<file path="src/rtl/reg_file_wr_arbiter_pkg.sv">
// Shared types and constants for the register-file write-port arbiter.
package reg_file_wr_arbiter_pkg;

    localparam int unsigned BurstCntW = 4;

    typedef enum logic [1:0] {
        StIdle   = 2'd0,
        StGrant0 = 2'd1,
        StGrant1 = 2'd2
    } arb_state_e;

endpackage

</file>
<file path="src/rtl/reg_file_wr_arbiter_rr_pick2.sv">
// Two-way round-robin picker: one-hot choice among valid requesters, tie goes to
// the requester that did not own the port last.
module reg_file_wr_arbiter_rr_pick2 (
    input  logic       valid0,
    input  logic       valid1,
    input  logic       last_owner,
    output logic [1:0] pick
);

    always_comb begin
        pick = 2'b00;
        if (valid0 && valid1) begin
            pick = last_owner ? 2'b01 : 2'b10;
        end else if (valid0) begin
            pick = 2'b01;
        end else if (valid1) begin
            pick = 2'b10;
        end
    end

endmodule

</file>
<file path="src/rtl/reg_file_wr_arbiter.sv">
// Round-robin owner of the register file's single write port, shared by two
// valid/ready requesters with a bounded burst per ownership.
module reg_file_wr_arbiter
    import reg_file_wr_arbiter_pkg::*;
#(
    parameter int unsigned ADDR_W    = 1,
    parameter int unsigned DATA_W    = 1,
    parameter int unsigned MAX_BURST = 4
) (
    input  logic              clock,
    input  logic              reset,
    input  logic              req0_valid,
    input  logic [ADDR_W-1:0] req0_addr,
    input  logic [DATA_W-1:0] req0_data,
    output logic              req0_ready,
    input  logic              req1_valid,
    input  logic [ADDR_W-1:0] req1_addr,
    input  logic [DATA_W-1:0] req1_data,
    output logic              req1_ready,
    output logic              wen_out,
    output logic [ADDR_W-1:0] waddr_out,
    output logic [DATA_W-1:0] wdata_out,
    output logic [1:0]        owner_out
);

    localparam logic [BurstCntW-1:0] BurstLimit = BurstCntW'(MAX_BURST);

    arb_state_e           state_q;
    logic                 last_owner_q;
    logic [BurstCntW-1:0] burst_cnt_q;
    logic [BurstCntW-1:0] burst_inc;
    logic [1:0]           pick;

    // Current owner's request and the contender, folded so both grant states share one path.
    logic              own_is1;
    logic              own_valid;
    logic [ADDR_W-1:0] own_addr;
    logic [DATA_W-1:0] own_data;
    logic              other_valid;
    arb_state_e        other_state;
    logic              other_id;

    reg_file_wr_arbiter_rr_pick2 u_pick (
        .valid0     (req0_valid),
        .valid1     (req1_valid),
        .last_owner (last_owner_q),
        .pick       (pick)
    );

    always_comb begin
        own_is1     = (state_q == StGrant1);
        own_valid   = own_is1 ? req1_valid : req0_valid;
        own_addr    = own_is1 ? req1_addr  : req0_addr;
        own_data    = own_is1 ? req1_data  : req0_data;
        other_valid = own_is1 ? req0_valid : req1_valid;
        other_state = own_is1 ? StGrant0   : StGrant1;
        other_id    = ~own_is1;
        burst_inc   = burst_cnt_q + 4'd1;
    end

    always_ff @(posedge clock or posedge reset) begin
        if (reset) begin
            state_q      <= StIdle;
            last_owner_q <= 1'b1;
            burst_cnt_q  <= '0;
            wen_out      <= 1'b0;
            waddr_out    <= '0;
            wdata_out    <= '0;
        end else begin
            wen_out <= 1'b0;
            case (state_q)
                StIdle: begin
                    burst_cnt_q <= '0;
                    if (pick[0]) begin
                        state_q      <= StGrant0;
                        last_owner_q <= 1'b0;
                    end else if (pick[1]) begin
                        state_q      <= StGrant1;
                        last_owner_q <= 1'b1;
                    end
                end
                StGrant0, StGrant1: begin
                    if (own_valid) begin
                        wen_out   <= 1'b1;
                        waddr_out <= own_addr;
                        wdata_out <= own_data;
                        if (burst_inc == BurstLimit) begin
                            burst_cnt_q <= '0;
                            if (other_valid) begin
                                state_q      <= other_state;
                                last_owner_q <= other_id;
                            end
                        end else begin
                            burst_cnt_q <= burst_inc;
                        end
                    end else begin
                        burst_cnt_q <= '0;
                        if (other_valid) begin
                            state_q      <= other_state;
                            last_owner_q <= other_id;
                        end else begin
                            state_q <= StIdle;
                        end
                    end
                end
                default: state_q <= StIdle;
            endcase
        end
    end

    assign req0_ready = (state_q == StGrant0);
    assign req1_ready = (state_q == StGrant1);
    assign owner_out  = {req1_ready, req0_ready};

endmodule

</file>
<file path="config.mk">
export PLATFORM = asap7
export DESIGN_NAME = reg_file_wr_arbiter
export DESIGN_NICKNAME = d
export VERILOG_FILES = /design/src/rtl/reg_file_wr_arbiter_pkg.sv /design/src/rtl/reg_file_wr_arbiter_rr_pick2.sv /design/src/rtl/reg_file_wr_arbiter.sv
export SDC_FILE = /design/constraint.sdc
export NUM_CORES = 1
export LEC_CHECK = 0
export ABC_AREA = 0
export BUFFER_PORTS_ARGS = -buffer_cell BUFx2_ASAP7_75t_R
export CORE_MARGIN = 1
export CORE_UTILIZATION = 30
export CORNER = BC
export CTS_CLUSTER_DIAMETER = 15
export CTS_CLUSTER_SIZE = 40
export DETAILED_ROUTE_END_ITERATION = 8
export PLACE_DENSITY = 0.58
export SKIP_CTS_REPAIR_TIMING = 1
export SLEW_MARGIN = 20
export SYNTH_ARGS = -nofsm -noshare
export SYNTH_HDL_FRONTEND = slang
export SYNTH_HIERARCHICAL = 1
export SYNTH_MINIMUM_KEEP_SIZE = 0
export SYNTH_SLANG_ARGS = --single-unit
</file>
<file path="constraint.sdc">
# times in ps, capacitances in fF
create_clock -name clock -period 290 [get_ports clock]
set_clock_uncertainty 5 [all_clocks]
set_input_delay 14.5 -clock clock [delete_from_list [all_inputs] [get_ports clock]]
set_output_delay 14.5 -clock clock [all_outputs]
set_load 2 [all_outputs]
</file>
==> summary.md, run 1 <==
| Metric | Value |
|---|---|
| Status | `completed` |
| Number of H-tree levels | `1` |
| # nets final | `107` |
| Final setup violating endpoints | `0` |
| IO buf count | `14` |
| Row count | `20` |
| VDD IR max | `8.76 mV` |
| Final Hold Violating Endpoints | `0` |
| Power density cells | `28,100 nW/um2` |
| Grt total ovfl | `0` |
| Most common cell after layout, fill and taps aside | `BUFx2` |
| Peak Freq | `4.81 GHz` |
| Root buf cell | `BUFx2` |
| First-pass GRT wire length | `283 um` |
| Clk slew on worst S/H paths | `15 ps` |
| CP arrival | `219 ps` |
| CP Cell Sequence | `INVx4 -> AND2x4 -> AOI22x1 -> OA21x2 -> AO32x2` |
| Slowest CP cell | `DFFASRHQNx1` |
| Main combinational cell family by area after synthesis | `compound AO/OA/AOI/OAI gates` |
| Fin util | `40.3%` |
| Cells after DPL | `133` |
| Leading area contributor after synthesis | `DFFASRHQNx1` |
| DR WL/cell | `1.20 um` |
| Synth Register Bits | `10` |
| Worst-path fanout max | `10` |
| WP data required | `301 ps` |
| Drt total wl | `165 um` |
| Antenna cells | `0` |
| Final ANT Viol Nets | `0` |
| Syn Area/Cell | `0.130 um2` |
| CTS Buf Count | `3` |
| Sequential share of the synthesized area | `39.4%` |
| RSZ-0062 raised after global routing | `no` |
| CP max stage delay | `72 ps` |
| Netlist cell types | `25` |
| Initial DRC count | `5` |
| Max-cap viol count | `0` |
| Worst slew pin tran | `74.8 ps` |
| Worst-Skew Late Latency | `29 ps` |
| Critical path buffer and inverter count | `1` |
| Placer Congestion | `0.461` |
| Most frequent cells in the layout | `BUFx2, INVx1, DFFASRHQNx1, TIEHIx1, AO21x1` |
| CORE AREA | `30.3 um2` |
| DRC violations left | `0` |
| Via Count | `706` |
| I/O pin cnt | `15` |
| Hold Crit Class | `in -> async` |
| Via-per-instance ratio | `5.12` |
| Leakage power | `5.53 nW` |
| CTS sink count | `10` |
| Period utilization | `71.7%` |
| Simple-gate share of the synthesized area | `16.4%` |
| CTS tree | `done` |
| Adder-cell share of the synthesized area | `0%` |
| Xor/xnor cell area share of the yosys netlist | `0%` |
| Initial DRT Pass Iterations | `2` |
| Compound-Gate Fraction of Synth Area | `30.6%` |
| Chip Height | `7.66 um` |
| Mapped Cells | `74` |
| Hold Slack | `3.31 ps` |
| Fin Setup TNS | `0 ps` |
| Area delta synth->final | `27.1%` |
| Final Max Slew Viols | `0` |
| Initial core utilization | `31.7%` |
| Tmin final | `208 ps` |
| Tot GR Track Use | `3.83%` |
| Vias in the first global route | `683` |
| Share of layout cells above drive strength 1 | `40.8%` |
| Largest net degree at the start of global routing | `11` |
| Die area | `58.7 um2` |
| Relative max-transition margin | `76.6%` |
| Total power | `0.000344 W` |
| Post-route non-filler standard cell count | `138` |
| CTS max path bufs | `2` |
| Crit-path leading delay family | `compound AO/OA/AOI/OAI gates` |
| Die Width | `7.66 um` |
| Synth top area share | `39.4%` |
| Ys Warns | `33` |
| Critical path type | `reg -> reg` |
| Synth Cell Area | `9.62 um2` |
| Synth top area cells | `DFFASRHQNx1, AO21x1, OA21x2, INVx1, OAI21x1` |
| DP HPWL | `135 um` |
| Worst Setup Start Kind | `register` |
| Setup crit end kind | `register` |
-- cells by family after synthesis --
family / after synthesis
other: 1
buffers and inverters: 19
DFF: 10
AOI/OAI and AO/OA: 28
and+or+nand+nor: 16
-- metal layers --
layer  routed length [um]  global-route usage (%)  vias up
M1                      -                       -      285
M2                     61                    7.62      380
M3                     79                    6.75       29
M4                     12                    2.19       12
M5                     12                    2.53        0
M6                      0                       0        0
M7                      0                       0        -
-- power breakdown --
group	leakage (nW)	internal, W	total, W	switching (W)
combinational	4.14	0.0000990	0.000190	0.0000906
sequential	1.10	0.0000747	0.000107	0.0000319
clock	0.283	0.0000292	0.0000474	0.0000181
-- path summary, 6_finish.rpt --
kind / slack, ps / cells after the start / end / from
worst min-delay path: 3 / 3 / burst_cnt_q[2] / reset
worst max register to register: 82 / 5 / state_q[0] / state_q[0]
worst min register to register: 35 / 1 / last_owner_q / last_owner_q
worst max-delay path: 82 / 5 / state_q[0] / state_q[0]
max in group asynchronous: 243 / 3 / last_owner_q / reset
min in group clock: 16 / 4 / last_owner_q / req1_valid
-- tightest hold or removal path: cells and delay by family --
family | cells | cell delay [ps]
buffers and inverters | 3 | 48
-- per-stage QoR --
| stage | setup slack [ps] | cell area, um2 |
|---|---|---|
| detailed placement | 84.3 | 11.8 |
| CTS | 83.0 | 12.2 |
| global route | 77.2 | 12.2 |
| global placement | 85.7 | 11.8 |
| finish | 82.1 | 12.2 |
| floorplan | 111 | 10.0 |
-- cell type report --
type | count | area, um2
multi-input combinational | 44 | 4.52
clock buffer | 4 | 0.394
timing repair buffer | 15 | 1.09
tap | 40 | 1.17
tie | 10 | 0.437
inverter | 15 | 0.831
fill | 157 | 18.1
sequential | 10 | 3.79
-- state kept, by name (all words and copies together) (netlist names) --
register / count
burst_cnt_q: 4
state_q: 2
last_owner_q: 1
waddr_out: 1
wdata_out: 1
wen_out: 1
-- cell usage after synthesis --
master and count:
INVx4 1, OA21x2 6, TIEHIx1 1, OR3x1 2
AND2x4 2, AND3x1 2, DFFASRHQNx1 10, OAI22x1 1
OAI21x1 3, AOI22x1 1, INVx5 2, OR2x2 1
BUFx2 2, BUFx6f 2, AO32x2 1, OR4x1 3
AND2x2 2, AOI21x1 2, OA211x2 2, AO21x1 9
AND4x1 1, AO21x2 3, INVx2 1, NOR2x1 3
INVx1 11
No activity file was read; power rests on OpenSTA's default activity.
==> run 2, diff against run 1 <==
--- a/config.mk
+++ b/config.mk
@@ -5,7 +5,7 @@
 export SDC_FILE = /design/constraint.sdc
 export NUM_CORES = 1
 export LEC_CHECK = 0
-export ABC_AREA = 0
+export ABC_AREA = 1
 export BUFFER_PORTS_ARGS = -buffer_cell BUFx2_ASAP7_75t_R
 export CORE_MARGIN = 1
 export CORE_UTILIZATION = 30
==> constraint.sdc (replaced) <==
# times in ps, capacitances in fF
create_clock -name clock -period 215 [get_ports clock]
set_clock_uncertainty 5 [all_clocks]
set_input_delay 10.75 -clock clock [delete_from_list [all_inputs] [get_ports clock]]
set_output_delay 10.75 -clock clock [all_outputs]
set_load 2 [all_outputs]
==> run 2 against run 1 <==
Against the previous run:
- critical path depth up 2
- sequential share of layout area down 4.9 points
- wire length up 9.7%
- combinational power up 81%
- critical endpoint is now burst_cnt_q[3]
==> summary.md, run 2 <==
| Metric | Value |
|---|---|
| Status | `completed` |
| Post-Place Setup Slack | `44.9 ps (-39.4 ps)` |
| Ys Warns | `33 (unchanged)` |
| Chip Height | `8.32 um (+8.6%)` |
| Initial DRT Pass Iterations | `2 (unchanged)` |
| CTS max path bufs | `2 (unchanged)` |
| WL M3 | `89 um (+13%)` |
| Routed length on M4 | `11 um (-8.3%)` |
| Worst-path fanout max | `8 (-2)` |
| Mapped Cells | `90 (+22%)` |
| Fillers | `198 (+26%)` |
| Final Hold Violating Endpoints | `0 (unchanged)` |
| Synth top area share | `31.6% (-7.8 points)` |
| Die area | `69.3 um2 (+18%)` |
| Leading area contributor after synthesis | `DFFASRHQNx1` |
| Multi-input logic area | `6.43 um2 (+42%)` |
| Power density cells | `34,100 nW/um2 (+21%)` |
| Largest net degree at the start of global routing | `11 (unchanged)` |
| Final ANT Viol Nets | `0 (unchanged)` |
| Initial DRC count | `7 (+2)` |
| Netlist cell types | `23 (-8.0%)` |
| Finished layout cell area | `14.6 um2 (+19%)` |
| Row count | `23 (+15%)` |
| Most flop-heavy register | `burst_cnt_q` |
| Clk slew on worst S/H paths | `13 ps (-2 ps)` |
| DRC violations left | `0 (unchanged)` |
| Placer Congestion | `0.515 (+12%)` |
| Final setup violating endpoints | `0 (unchanged)` |
| Max-cap viol count | `0 (unchanged)` |
| CTS tree | `done` |
| I/O pin cnt | `15 (unchanged)` |
| Critical path buffer and inverter count | `1 (unchanged)` |
| Wl on M2 | `71 um (+16%)` |
| Grt total ovfl | `0 (unchanged)` |
| Relative max-transition margin | `79.4% (+2.7 points)` |
| Drt total wl | `181 um (+9.7%)` |
| Main synth FF type | `DFFASRHQNx1` |
| Period utilization | `80.3% (+8.6 points)` |
| VDD IR max | `6.68 mV (-24%)` |
| Area delta synth->final | `21.3%` |
| Synth Register Bits | `10 (unchanged)` |
| Slowest CP cell | `DFFASRHQNx1` |
| Worst slew pin tran | `66.0 ps (-8.80 ps)` |
| Reg2reg end | `burst_cnt_q[3]` |
| RSZ-0062 raised after global routing | `no` |
| Simple-gate share of the synthesized area | `38.0% (+22 points)` |
| Worst-Skew Late Latency | `28 ps (about the same)` |
| Setup crit end kind | `register` |
| Adder-cell share of the synthesized area | `0% (unchanged)` |
| Max reg flops | `4 (unchanged)` |
| First-pass GRT wire length | `305 um (+7.8%)` |
| Via Count | `731 (+3.5%)` |
| CP arrival | `182 ps (-37 ps)` |
| Fin worst setup slack | `42.3 ps (-39.8 ps)` |
| Area after DPL | `14.3 um2 (+21%)` |
| Vias in the first global route | `668 (-2.2%)` |
| Final Max Slew Viols | `0 (unchanged)` |
| Initial core utilization | `30.8% (-0.89 points)` |
| Most frequent cells in the layout | `BUFx2, INVx1, NOR2x1` |
| IO buf count | `14 (unchanged)` |
| Count leader, synth | `INVx1` |
| CORE AREA | `38.9 um2 (+28%)` |
| Synth async-reset ratio | `100% (unchanged)` |
| Leakage power | `7.07 nW (+28%)` |
| Synth top cells by count | `INVx1, NOR2x1, DFFASRHQNx1, NAND2x1, AO21x1` |
| WP data required | `225 ps (-77 ps)` |
| CP Cell Sequence | `BUFx3 -> NOR2x2 -> NOR2x1 -> AND2x2 -> NAND2x2 -> XOR2x1 -> NOR2x1` |
| CP max stage delay | `39 ps (-33 ps)` |
| Synth Cell Area | `12.0 um2 (+25%)` |
| Die Width | `8.32 um (+8.6%)` |
| Main combinational cell family by area after synthesis | `simple AND/OR/NAND/NOR gates` |
| Share of layout cells above drive strength 1 | `34.8% (-6.0 points)` |
| DP HPWL | `158 um (+17%)` |
| Hold Crit Class | `in -> async` |
| DR WL/cell | `1.12 um (-6.0%)` |
| Tmin final | `173 ps (-35.2 ps)` |
| CTS sink count | `10 (unchanged)` |
| Reg-to-reg startpoint | `state_q[0]` |
| Antenna cells | `0 (unchanged)` |
| R2r setup slk | `42 ps (-40 ps)` |
| Xor/xnor cell area share of the yosys netlist | `1.46% (+1.5 points)` |
| Via-per-instance ratio | `4.54 (-11%)` |
| Worst Setup Start Kind | `register` |
| Root buf cell | `BUFx2` |
| Synth top area cells | `DFFASRHQNx1, NOR2x1, NAND2x1, NAND2x2, NAND3x2` |
| Peak Freq | `5.79 GHz (+20%)` |
| Number of H-tree levels | `1 (unchanged)` |
| Sequential share of the synthesized area | `31.6% (-7.8 points)` |
| Fin Setup TNS | `0 ps (unchanged)` |
| CTS Buf Count | `3 (unchanged)` |
| Most common cell after layout, fill and taps aside | `BUFx2` |
| Biggest regs | `burst_cnt_q x4, state_q x2` |
| CP dominant cell by count | `NOR2x1` |
| Compound-Gate Fraction of Synth Area | `14.1% (-17 points)` |
| # nets final | `125 (+17%)` |
| R2r worst-path depth | `7 (+2)` |
| Tot GR Track Use | `3.62% (-0.21 points)` |
| FF/Latch Area | `3.79 um2 (unchanged)` |
| Crit-path leading delay family | `simple AND/OR/NAND/NOR gates` |
| Syn Area/Cell | `0.133 um2 (+2.5%)` |
| Critical path type | `reg -> reg` |
==> run 2: worst max path at each step <==
stage,from,to,cells after the start
after detailed placement,state_q[0],burst_cnt_q[3],7
after global placement,state_q[1],burst_cnt_q[2],7
after global routing,state_q[0],state_q[1],8
after CTS,state_q[0],burst_cnt_q[3],7
after floorplan,state_q[0],last_owner_q,8
final,state_q[0],burst_cnt_q[3],7
==> run 2: layer usage <==
layer / vias to the layer above / global-route usage, % / part of all wire, %
M1: 308 / - / -
M2: 384 / 7.55 / 39
M3: 28 / 6.89 / 49
M4: 11 / 1.59 / 6.1
M5: 0 / 1.79 / 5.0
M6: 0 / 0 / 0
M7: - / 0 / 0
==> run 2: power breakdown <==
part	switching (W)	total [W]	leakage [nW]	internal (W)
combinational	0.000220	0.000343	5.85	0.000123
clock	0.0000215	0.0000402	0.130	0.0000188
sequential	0.0000140	0.000112	1.09	0.0000984
==> run 2: kinds of logic after synthesis <==
family,Yosys count
simple gates,39
buf+inv,23
compound gates,16
flops,10
xor+xnor,1
other cells,1
==> run 2: metrics by stage <==
stage               total power (W)  util (%)  hold slack [ps]  instances
global route               0.000518      37.4             1.53        161
floorplan                  0.000440         -             4.30         99
CTS                        0.000502      37.2            -10.5        160
global placement           0.000458      36.7             20.3        157
finish                     0.000496      37.4             2.11        161
detailed placement         0.000460      36.7             20.6        157
==> run 2: area by class of cell <==
cell class,count,share of cell area (%)
clock buffers,3,1.50
inverters,19,7.31
multi-input cells,56,44.2
flip-flops and latches,10,26.1
well taps,46,9.22
tie cells,10,3.01
repair buffers,17,8.72
==> run 2: worst reg2reg max path: stages, from the launching register on <==
cell	delay (ps)
DFFASRHQNx1	39
BUFx3	28
NOR2x2	18
NOR2x1	14
AND2x2	21
NAND2x2	9
XOR2x1	19
NOR2x1	8
